<file path="config.mk">
export PLATFORM = asap7
export DESIGN_NAME = fpdlink_rx_decode
export DESIGN_NICKNAME = d
export VERILOG_FILES = /design/src/rtl/fpdlink_rx_decode.sv
export SDC_FILE = /design/constraint.sdc
export NUM_CORES = 1
export LEC_CHECK = 0
export BUFFER_PORTS_ARGS = -buffer_cell BUFx2_ASAP7_75t_R
export CAP_MARGIN = 30
export CORE_MARGIN = 1.2
export CORE_UTILIZATION = 30
export CORNER = WC
export CTS_CLUSTER_DIAMETER = 20
export DETAILED_ROUTE_END_ITERATION = 8
export GPL_ROUTABILITY_DRIVEN = 0
export PLACE_DENSITY = 0.54
export SKIP_LAST_GASP = 1
export SYNTH_ARGS = -nofsm -noshare
export SYNTH_HDL_FRONTEND = slang
export SYNTH_SLANG_ARGS = --single-unit
export TNS_END_PERCENT = 1
</file>
<file path="constraint.sdc">
# times in ps, capacitances in fF
create_clock -name clk -period 1158 [get_ports clk]
set_input_delay 231.6 -clock clk [delete_from_list [all_inputs] [get_ports clk]]
set_output_delay 231.6 -clock clk [all_outputs]
set_load 5 [all_outputs]
</file>
<file path="src/rtl/fpdlink_rx_decode.sv">
// fpdlink_rx_decode
//   FPD-Link I receive decoder. Unpacks aligned 7-bit lane words from the
//   LVDS deserialiser into RGB888 pixels plus sync. It measures the active
//   width/height of every frame and forwards vsync only once the timing has
//   been stable for STABLE_FRAMES consecutive frames.
//
// Ports
//   clk         pixel clock; everything runs on its rising edge
//   rst         synchronous active-high reset
//   din_valid   deserialiser aligned; din is garbage while low
//   din         CHANNELS*LANES*7 lane words, channel 0 / lane 0 in the MSBs
//   v_vsync     vsync, passed only while locked
//   v_hsync     hsync (channel 0)
//   v_de        data enable (channel 0)
//   v_pixel     CHANNELS x RGB888, channel 0 in the MSBs, R is the top byte
//   v_active_w  latched active width in pixels (line width * CHANNELS)
//   v_active_h  latched active height in lines
//   v_locked    timing locked
//   v_err       one-cycle pulse when lock is lost
module fpdlink_rx_decode #(
  parameter int    CHANNELS      = 2,
  parameter int    LANES         = 3,
  parameter string MAPPING       = "VESA",
  parameter int    SKIP_FRAMES   = 5,
  parameter int    STABLE_FRAMES = 2,
  parameter int    CNT_W         = 12
) (
  input  logic                       clk,
  input  logic                       rst,
  input  logic                       din_valid,
  input  logic [CHANNELS*LANES*7-1:0] din,
  output logic                       v_vsync,
  output logic                       v_hsync,
  output logic                       v_de,
  output logic [CHANNELS*24-1:0]     v_pixel,
  output logic [CNT_W:0]             v_active_w,
  output logic [CNT_W-1:0]           v_active_h,
  output logic                       v_locked,
  output logic                       v_err
);

  localparam int WORD_W = LANES * 7;
  localparam int DIN_W  = CHANNELS * WORD_W;
  // LSB offsets of lanes 0..2 inside one channel word
  localparam int L0 = (LANES - 1) * 7;
  localparam int L1 = (LANES - 2) * 7;
  localparam int L2 = (LANES - 3) * 7;
  localparam bit USE_JEIDA = (MAPPING == "JEIDA");
  localparam int SKIP_W = (SKIP_FRAMES > 1) ? $clog2(SKIP_FRAMES) : 1;
  // One spare count so stable_cnt+1 never wraps, also when STABLE_FRAMES=1
  localparam int STB_W  = $clog2(STABLE_FRAMES + 2);

  typedef enum logic [1:0] {
    ST_SKIP   = 2'd0,
    ST_TRAIN  = 2'd1,
    ST_LOCKED = 2'd2
  } state_t;

  function automatic logic [CNT_W-1:0] sat_inc(input logic [CNT_W-1:0] v);
    return (&v) ? v : v + 1'b1;
  endfunction

  // Unpack one channel word into {R,G,B}. Lanes 0-2 carry a 6-bit payload
  // per colour; lane 3 (24-bit mode) carries the remaining two bits, which
  // go on top (VESA) or underneath (JEIDA).
  function automatic logic [23:0] decode_ch(input logic [WORD_W-1:0] w);
    logic [5:0] pr, pg, pb;
    logic [7:0] r, g, b;
    pr = w[L0+5 -: 6];
    pg = {w[L1+4 -: 5], w[L0+6]};
    pb = {w[L2+3 -: 4], w[L1+6 -: 2]};
    if (LANES == 3) begin
      r = {pr, 2'b00};
      g = {pg, 2'b00};
      b = {pb, 2'b00};
    end else if (USE_JEIDA) begin
      r = {pr, w[1:0]};
      g = {pg, w[3:2]};
      b = {pb, w[5:4]};
    end else begin
      r = {w[1:0], pr};
      g = {w[3:2], pg};
      b = {w[5:4], pb};
    end
    return {r, g, b};
  endfunction

  // ---- stage 1: register lane words ----
  logic [DIN_W-1:0] din_p1;
  logic             vld_p1;

  always_ff @(posedge clk) begin
    din_p1 <= din;
  end

  always_ff @(posedge clk) begin
    if (rst) vld_p1 <= 1'b0;
    else     vld_p1 <= din_valid;
  end

  // ---- stage 1 -> 2: decode, measure, lock FSM ----
  logic [WORD_W-1:0]     ch0_p1;
  logic                  de_p1, vs_p1, hs_p1;
  logic [DIN_W/WORD_W*24-1:0] pix_p1;

  assign ch0_p1 = din_p1[DIN_W-1 -: WORD_W];
  assign de_p1  = vld_p1 & ch0_p1[L2+6];
  assign vs_p1  = vld_p1 & ch0_p1[L2+5];
  assign hs_p1  = vld_p1 & ch0_p1[L2+4];

  for (genvar c = 0; c < CHANNELS; c++) begin : g_ch
    assign pix_p1[(CHANNELS-c)*24-1 -: 24] =
      decode_ch(din_p1[(CHANNELS-c)*WORD_W-1 -: WORD_W]);
  end

  logic             de_d, vs_d;
  logic [CNT_W-1:0] line_cnt;
  logic [CNT_W-1:0] frm_w, frm_h;
  logic             frm_bad;
  logic             vs_rise, de_fall;

  assign vs_rise = vs_p1 & ~vs_d;
  assign de_fall = de_d & ~de_p1;

  // Frame statistics as they stand including a line ending on this cycle,
  // so a frame is judged complete even if its last DE fall is coincident.
  logic [CNT_W-1:0] fw_c, fh_c;
  logic             bad_c;

  always_comb begin
    fw_c  = frm_w;
    fh_c  = frm_h;
    bad_c = frm_bad;
    if (de_fall) begin
      if (frm_h == '0)           fw_c  = line_cnt;
      else if (line_cnt != frm_w) bad_c = 1'b1;
      fh_c = sat_inc(frm_h);
    end
  end

  always_ff @(posedge clk) begin
    if (rst || !vld_p1) begin
      de_d     <= 1'b0;
      vs_d     <= 1'b0;
      line_cnt <= '0;
      frm_w    <= '0;
      frm_h    <= '0;
      frm_bad  <= 1'b0;
    end else begin
      de_d <= de_p1;
      vs_d <= vs_p1;
      if (de_p1) line_cnt <= de_d ? sat_inc(line_cnt) : CNT_W'(1);
      if (vs_rise) begin
        frm_w   <= '0;
        frm_h   <= '0;
        frm_bad <= 1'b0;
      end else begin
        frm_w   <= fw_c;
        frm_h   <= fh_c;
        frm_bad <= bad_c;
      end
    end
  end

  logic consistent, same_prev;
  state_t            state, state_n;
  logic [SKIP_W-1:0] skip_cnt, skip_n;
  logic [STB_W-1:0]  stable_cnt, stable_n;
  logic [CNT_W-1:0]  prev_w, prev_h, prev_w_n, prev_h_n;
  logic              latch_n, err_n;

  assign consistent = ~bad_c & (fw_c != '0) & (fh_c != '0);
  // While locked, prev_w/prev_h are exactly the latched timing.
  assign same_prev  = (fw_c == prev_w) & (fh_c == prev_h);

  always_comb begin
    state_n  = state;
    skip_n   = skip_cnt;
    stable_n = stable_cnt;
    prev_w_n = prev_w;
    prev_h_n = prev_h;
    latch_n  = 1'b0;
    err_n    = 1'b0;
    if (!vld_p1) begin
      state_n  = ST_SKIP;
      skip_n   = '0;
      stable_n = '0;
      err_n    = (state == ST_LOCKED);
    end else if (vs_rise) begin
      case (state)
        ST_SKIP: begin
          if (skip_cnt == SKIP_W'(SKIP_FRAMES - 1)) begin
            state_n  = ST_TRAIN;
            skip_n   = '0;
            stable_n = '0;
            prev_w_n = '0;
            prev_h_n = '0;
          end else begin
            skip_n = skip_cnt + 1'b1;
          end
        end
        ST_TRAIN: begin
          if (!consistent) begin
            stable_n = '0;
          end else begin
            stable_n = same_prev ? stable_cnt + 1'b1 : STB_W'(1);
            prev_w_n = fw_c;
            prev_h_n = fh_c;
          end
          if (stable_n >= STB_W'(STABLE_FRAMES)) begin
            state_n = ST_LOCKED;
            latch_n = 1'b1;
          end
        end
        ST_LOCKED: begin
          if (!consistent || !same_prev) begin
            state_n  = ST_TRAIN;
            err_n    = 1'b1;
            stable_n = consistent ? STB_W'(1) : '0;
            if (consistent) begin
              prev_w_n = fw_c;
              prev_h_n = fh_c;
            end
          end
        end
        default: state_n = ST_SKIP;
      endcase
    end
  end

  always_ff @(posedge clk) begin
    if (rst) begin
      state      <= ST_SKIP;
      skip_cnt   <= '0;
      stable_cnt <= '0;
      prev_w     <= '0;
      prev_h     <= '0;
      v_active_w <= '0;
      v_active_h <= '0;
      v_locked   <= 1'b0;
      v_err      <= 1'b0;
    end else begin
      state      <= state_n;
      skip_cnt   <= skip_n;
      stable_cnt <= stable_n;
      prev_w     <= prev_w_n;
      prev_h     <= prev_h_n;
      if (latch_n) begin
        v_active_w <= (CNT_W+1)'(fw_c) * (CNT_W+1)'(CHANNELS);
        v_active_h <= fh_c;
      end
      v_locked <= (state_n == ST_LOCKED);
      v_err    <= err_n;
    end
  end

  // ---- stage 2: registered outputs ----
  // Gating with state_n makes the locking vsync pulse pass whole and the
  // lock-breaking pulse disappear whole.
  always_ff @(posedge clk) begin
    if (rst) begin
      v_vsync <= 1'b0;
      v_hsync <= 1'b0;
      v_de    <= 1'b0;
      v_pixel <= '0;
    end else begin
      v_vsync <= vs_p1 & (state_n == ST_LOCKED);
      v_hsync <= hs_p1;
      v_de    <= de_p1;
      v_pixel <= vld_p1 ? pix_p1 : '0;
    end
  end

endmodule

</file>
==> metrics.md, run 1 <==
| Metric | Value |
|---|---|
| Result of the run | `complete, no violations` |
| Number of nets still failing antenna checks after routing | `0` |
| Largest clock skew in the final design | `roughly 7.9 ps` |
| Pins Over Slew Limit | `0` |
| Ports placed on the boundary | `between 100 and 150` |
| Kind of cell adding the most delay to the critical path | `simple AND/OR/NAND/NOR gates` |
| Busiest metal layer after global routing | `M2` |
| Delay of the slowest critical-path stage | `~130 ps` |
| CP Launch Type | `register` |
| Switching Share | `between 20 and 25%` |
| Arrival @ worst endpoint | `1049 ps` |
| Data required time at the worst endpoint | `about 1300 ps` |
| Avg Vias per Cell | `6.594` |
| List of cells traversed by the critical path | `AND4x1 -> AND3x1 -> NAND2x2 -> AOI21x1 -> OA211x2 -> AND4x1 -> AND3x4 -> AND5x2 -> BUFx2 -> NAND2x1 -> OA211x2` |
| Nets@finish | `~950` |
| Area added between synthesis and finish | `9.614%` |
| Proportion of synthesized flip-flops having asynchronous set or reset | `0%` |
| CTS tree | `done` |
| Synthesized area divided by synthesized cell count | `between 0.1 and 0.15 µm²` |
| Layout filler cell count | `around 1700` |
| Total clock buffers created by CTS | `17` |
| Number of warnings issued by yosys | `1` |
| Diodes inserted | `0` |
| Initial standard-cell utilization of the core | `a little over 30%` |
| MaxCap Viol Count | `0` |
| Number of hold violations in the final report | `0` |
| Internal power component | `~220 µW` |
| Number of search-and-repair iterations in the first detailed-routing pass | `4` |
| Placed Instance Area | `approximately 120 µm²` |
| Worst-case clock buffer depth | `2` |
| Sink Count | `175` |
| Number of DRC violations after detailed routing | `0` |
| Maximum frequency from static timing analysis | `1.074 GHz` |
| Peak supply drop | `0.0007821 V` |
| RSZ-0062 raised after global routing | `no` |
| Worst setup EP type | `register` |
| Most common cell after layout, fill and taps aside | `DFFHQNx1` |
| Final count of negative-setup-slack endpoints | `0` |
| Post-route minimum period | `around 930 ps` |
| Post-CTS clock slew at the launch and capture registers of the worst setup and hold paths | `26 ps` |
| Worst-path cell with the longest stage delay | `AND5x2` |
| Sequential power share | `between 50% and 60%` |
| Resized Gates After CTS | `0` |
| Global routing M2 resource utilization | `12.76%` |
| Worst Tran Pin Value | `255.8 ps` |
| Die Footprint | `approximately 480 µm²` |
| Root Buffer Master | `BUFx4` |
| First-pass GRT wire length | `roughly 3.5 mm` |
| Die height | `around 22 µm` |
| Die span in x | `around 22 µm` |
| Instance count of the mapped netlist | `approximately 840` |
| Worst slack after detailed placement | `about 240 ps` |
| Number of H-tree levels | `4` |
| Count of hold-fix buffers inserted at cts | `0` |
| Fraction of final layout cells with drive strength greater than 1 | `about 37%` |
| Final period utilization | `between 80% and 90%` |
| Static Leakage | `around 1700 nW` |
| Post-synthesis instance area | `between 100 and 150 µm²` |
| Number of different library cells in the post-synthesis netlist | `48` |
| Post-layout instance area | `around 120 µm²` |
| Max-slew headroom | `between 20% and 30%` |
| FP Rows | `71` |
| Wire length per cell | `between 2 and 2.5 µm` |
| Number of buffers inserted by post-CTS setup repair | `0` |
| PnR Total Power | `280.0 µW` |
| Sequential share of the synthesized area | `between 40 and 50%` |
| Worst Path Buf+Inv | `1` |
| Latest clock arrival within the worst-skew pair | `between 100 and 150 ps` |
| M4 track demand over resource in global routing | `1.695%` |
| Min-delay worst type | `register to register` |
| Number of vias after detailed routing | `~7000` |
| Final sum of negative setup slack | `0 ps` |
| Maximum number of pins on one net before global-route repair | `52` |
| Portion of total power attributed to the clock network | `43.4%` |
| Most used DFF post-synth | `DFFHQNx1` |
| Fraction of M3 tracks used by global routing | `10.70%` |
| Power density over the cells | `2246 nW/µm²` |
| Top library cells by usage in the layout, fill and taps aside | `DFFHQNx1 (175), INVx1 (120), BUFx2 (112), AND2x2 (68), NOR2x1 (59)` |
| Combined global-route utilization of all metal layers | `under 10%` |
| Critical path peak fanout | `26` |
| Register bit total from synthesis | `175` |
| Placeable core area | `roughly 370 µm²` |
| Count of input and output buffers | `between 100 and 150` |
| Portion of total power attributed to combinational logic | `~5.2%` |
| Switching power summed over all nets | `62.12 µW` |
| Via count of the first global-routing pass | `6392` |
| Final worst slack | `between 200 and 250 ps` |
| Critical path class | `register to register` |
| Placed wire-length estimate | `~1.7 mm` |
| Drt first-iter violations | `about 140` |
| Total wire length after detailed routing | `2.229 mm` |
| Total gr overflow | `0` |
-- worst paths after layout --
kind                    end  startpoint  cells after the start  slack, ps
max          v_active_w[11]    frm_h[9]                     11        227
min             v_pixel[39]  din_p1[32]                      1         66
max reg2reg  v_active_w[11]    frm_h[9]                     11        227
min reg2reg     v_pixel[39]  din_p1[32]                      1         66
-- layer usage --
metal  vias up  wire [µm]
M1        2835          -
M2        3682        920
M3         312       1024
M4         128        116
M5           0        169
M6           0          0
M7           -          0
-- cell usage after synthesis, drive strengths merged (7+ instances only) --
cell type,number,area share (%)
NOR2,61,4.8
OR3,21,1.6
AND3,19,1.6
OAI22,26,3.3
OR4,10,0.90
DFFHQN,175,45
OAI21,10,1.0
AND2,68,5.2
AND5,7,1.2
OR2,17,1.3
OA21,25,2.2
INV,122,4.7
XOR2,8,1.1
XNOR2,20,2.8
AOI21,8,0.82
BUF,81,6.3
AO21,23,1.8
NAND2,49,3.8
AND4,16,1.4
OA211,32,3.3
-- power by group through the flow --
stage / clock network (mW) / registers (mW) / logic (mW)
after floorplan: 0 / 0.148 / 0.0120
final: 0.121 / 0.144 / 0.0146
after CTS: 0.124 / 0.144 / 0.0148
after global placement: 0 / 0.149 / 0.0147
after global routing: 0.129 / 0.144 / 0.0154
after detailed placement: 0 / 0.149 / 0.0148
-- final cells by class --
class	instances	area, µm²	area share (%)
Clock buffer	24	4.782	3.836
Inverter	122	5.365	4.304
Multi-Input combinational cell	462	50.17	40.24
Timing Repair Buffer	111	8.092	6.490
Tap cell	142	4.141	3.321
Sequential cell	175	51.03	40.93
Clock inverter	6	0.5249	0.4210
Tie cell	13	0.5686	0.4561
-- cell families (layout without fill, tap and decap cells) --
logic type / Yosys count / count (layout) / share of synthesized area, %
simple gates: 281 / 281 / 23.47
buf+inv: 203 / 263 / 10.99
flops: 175 / 175 / 44.87
compound gates: 153 / 153 / 16.69
xor+xnor: 28 / 28 / 3.948
other cells: 1 / 13 / 0.03846
-- metrics by stage --
step,cells,hold slack [ps],util (%)
floorplan,853,71.70,-
global placement,1025,71.82,32.12
detailed placement,1025,72.08,32.12
CTS,1055,66.37,33.55
global route,1055,67.87,33.55
finish,1055,66.07,33.55
-- flip-flops by register name, summed over array words and instances (netlist names), 2 cells and up --
| register | cells |
|---|---|
| v_active_h | 12 |
| frm_h | 12 |
| v_active_w | 12 |
| prev_h | 12 |
| line_cnt | 12 |
| stable_cnt | 2 |
| skip_cnt | 3 |
| frm_w | 12 |
| v_pixel | 36 |
| prev_w | 12 |
| state | 2 |
| din_p1 | 39 |
Power figures use the tool's default switching activity.
==> run 2: changes to the inputs <==
==> constraint.sdc (replaced) <==
# times in ps, capacitances in fF
create_clock -name clk -period 910 [get_ports clk]
set_input_delay 182 -clock clk [delete_from_list [all_inputs] [get_ports clk]]
set_output_delay 182 -clock clk [all_outputs]
set_load 5 [all_outputs]
==> run 2 against run 1 <==
Sequential share of layout area decreased by 0.27 points. Critical path type unchanged. Sequential cell count unchanged. Clock power grew 24%. Critical endpoint is now v_active_w[5]. Largest cell class unchanged.
==> metrics.md, run 2 (synthesis results as in run 1) <==
| Metric | Value |
|---|---|
| Result of the run | `complete, no violations` |
| Sequential cell area in the final layout | `51.03 µm² (unchanged)` |
| Maximum frequency from static timing analysis | `1.206 GHz (+12%)` |
| Drt first-iter violations | `100 (-26%)` |
| R2r startpoint | `frm_h[8]` |
| FP Rows | `71 (unchanged)` |
| Top library cells by usage in the layout, fill and taps aside | `DFFHQNx1 (175), BUFx2 (122), INVx1 (120), AND2x2 (68), NOR2x1 (59)` |
| Wire length per cell | `2.107 µm (-0.28%)` |
| Number of flip-flops under the largest register name | `39 (unchanged)` |
| Number of buffers inserted by post-CTS setup repair | `0 (unchanged)` |
| Final period utilization | `91.10% (+11 points)` |
| Arrival @ worst endpoint | `947 ps (-103 ps)` |
| Number of hold violations in the final report | `0 (unchanged)` |
| Footprint of the multi-input gates | `50.17 µm² (unchanged)` |
| Combined global-route utilization of all metal layers | `5.804% (+0.032 points)` |
| Die Footprint | `478.3 µm² (unchanged)` |
| Number of H-tree levels | `4 (unchanged)` |
| Internal power component | `271.2 µW (+25%)` |
| Depth of the worst register-to-register path | `11 (unchanged)` |
| MaxCap Viol Count | `0 (unchanged)` |
| Placeable core area | `371.6 µm² (unchanged)` |
| Static Leakage | `1750 nW (+1.4%)` |
| Ports placed on the boundary | `123 (unchanged)` |
| Total wire length after detailed routing | `2.248 mm (+0.85%)` |
| Final sum of negative setup slack | `0 ps (unchanged)` |
| Area added between synthesis and finish | `10.34%` |
| Min-delay worst type | `input pin to register` |
| Switching power summed over all nets | `78.44 µW (+26%)` |
| Pins Over Slew Limit | `0 (unchanged)` |
| Number of DRC violations after detailed routing | `0 (unchanged)` |
| Data required time at the worst endpoint | `1028 ps (-249 ps)` |
| Number of search-and-repair iterations in the first detailed-routing pass | `4 (unchanged)` |
| Die span in x | `21.87 µm (unchanged)` |
| Worst Tran Pin Value | `194.3 ps (-61.53 ps)` |
| Worst setup slack for register-to-register paths | `81 ps (-146 ps)` |
| CTS tree | `done` |
| Launch point of the worst hold path | `din[0]` |
| Number of vias after detailed routing | `7050 (+1.3%)` |
| Fraction of final layout cells with drive strength greater than 1 | `37.51% (+0.82 points)` |
| Register bank with the most flops | `din_p1` |
| Root Buffer Master | `BUFx4` |
| Portion of total power attributed to the clock network | `42.6% (-0.8 points)` |
| Critical path peak fanout | `15 (-42%)` |
| Placed wire-length estimate | `1.680 mm (+1.4%)` |
| Number of nets still failing antenna checks after routing | `0 (unchanged)` |
| Switching Share | `22.32% (+0.14 points)` |
| Initial standard-cell utilization of the core | `30.61% (unchanged)` |
| Layout filler cell count | `1700 (-2.3%)` |
| Portion of total power attributed to combinational logic | `5.3% (about the same)` |
| Peak supply drop | `0.001004 V (+28%)` |
| Count of input and output buffers | `106 (unchanged)` |
| Worst R2R End | `v_active_w[5]` |
| Critical path class | `register to register` |
| Max-slew headroom | `39.28% (+19 points)` |
| Largest clock skew in the final design | `8.910 ps (+0.9852 ps)` |
| Largest registers | `din_p1: 39 flops, v_pixel: 36 flops` |
| Total gr overflow | `0 (unchanged)` |
| Hold path depth | `1 (unchanged)` |
| Most common cell after layout, fill and taps aside | `DFFHQNx1` |
| Post-CTS clock slew at the launch and capture registers of the worst setup and hold paths | `25 ps (about the same)` |
| Final count of negative-setup-slack endpoints | `0 (unchanged)` |
| Hold-critical path endpoint | `din_p1[0]` |
| Avg Vias per Cell | `6.607 (+0.20%)` |
| Resized Gates After CTS | `0 (unchanged)` |
| RSZ-0062 raised after global routing | `no` |
| PnR Total Power | `351.4 µW (+26%)` |
| Sequential power share | `52.1% (+0.7 points)` |
| Maximum number of pins on one net before global-route repair | `32 (-38%)` |
| Total clock buffers created by CTS | `17 (unchanged)` |
| First-pass GRT wire length | `3.507 mm (+1.7%)` |
| Count of hold-fix buffers inserted at cts | `0 (unchanged)` |
| Diodes inserted | `0 (unchanged)` |
| Worst setup EP type | `register` |
| Sink Count | `175 (unchanged)` |
| Die height | `21.87 µm (unchanged)` |
| Power density over the cells | `2800 nW/µm² (+25%)` |
| Nets@finish | `958 (+1.2%)` |
| Worst-case clock buffer depth | `2 (unchanged)` |
| Latest clock arrival within the worst-skew pair | `128 ps (about the same)` |
| Post-route minimum period | `829.1 ps (-101.8 ps)` |
| CP Launch Type | `register` |
| Via count of the first global-routing pass | `6521 (+2.0%)` |
==> run 2: cell types whose count changed in the layout (fill, tap and decap cells not counted), moves of 2 or more <==
cell    change
BUFx10      +2
BUFx2      +10
BUFx3       +2
BUFx4f      -4
BUFx5       +2
==> run 2: worst max path at each step <==
stage          slack (ps)             end  startpoint  cells past startpoint
4_1_cts                82   v_active_h[0]    frm_h[8]                     11
3_3_place_gp           86   v_active_w[6]    frm_h[8]                     11
5_1_grt                53   v_active_w[4]    frm_h[8]                     11
3_5_place_dp           89   v_active_h[0]    frm_h[8]                     11
6_report               81   v_active_w[5]    frm_h[8]                     11
2_1_floorplan         149  v_active_w[11]      vld_p1                     13
==> run 2: per-layer routing <==
metal	up-vias	routed length (µm)	global-route usage, %
M1	2858	-	-
M2	3746	925	12.97
M3	315	1030	10.88
M4	129	139	1.791
M5	2	151	2.924
M6	0	0	0
M7	-	0	0
==> run 2: area by class of cell <==
class	count	area share, %
sequential	175	40.66
tie	13	0.4531
inverter	122	4.275
timing repair buffer	122	7.237
clock buffer	25	3.648
multi-input combinational	462	39.97
clock inverter	6	0.4531
tap	142	3.299
==> run 2: metrics by stage <==
stage	instances	setup WS [ps]	util (%)	hold slack, ps	area [µm²]
finish	1067	80.95	33.77	55.63	125.5
global placement	1036	86.02	32.39	71.70	120.4
floorplan	853	148.9	-	71.70	114.3
detailed placement	1036	89.22	32.39	72.02	120.4
CTS	1067	82.22	33.77	48.09	125.5
global route	1067	53.20	33.77	41.82	125.5
==> run 2: critical path, cell delays in order (launching register included) <==
cell      delay, ps
DFFHQNx1        107
AND4x1           82
AND3x1           95
NAND2x2          73
AOI21x1          59
OA211x2          55
AND4x1           65
AND3x4           53
AND5x2           88
BUFx5            63
NAND2x1          15
OA211x2          53
==> run 2: power groups by stage <==
stage | logic [mW] | registers (mW) | clock network (mW)
finish | 0.0187 | 0.183 | 0.150
CTS | 0.0188 | 0.183 | 0.154
detailed placement | 0.0188 | 0.189 | 0
global placement | 0.0188 | 0.189 | 0
global route | 0.0197 | 0.183 | 0.159
floorplan | 0.0149 | 0.189 | 0
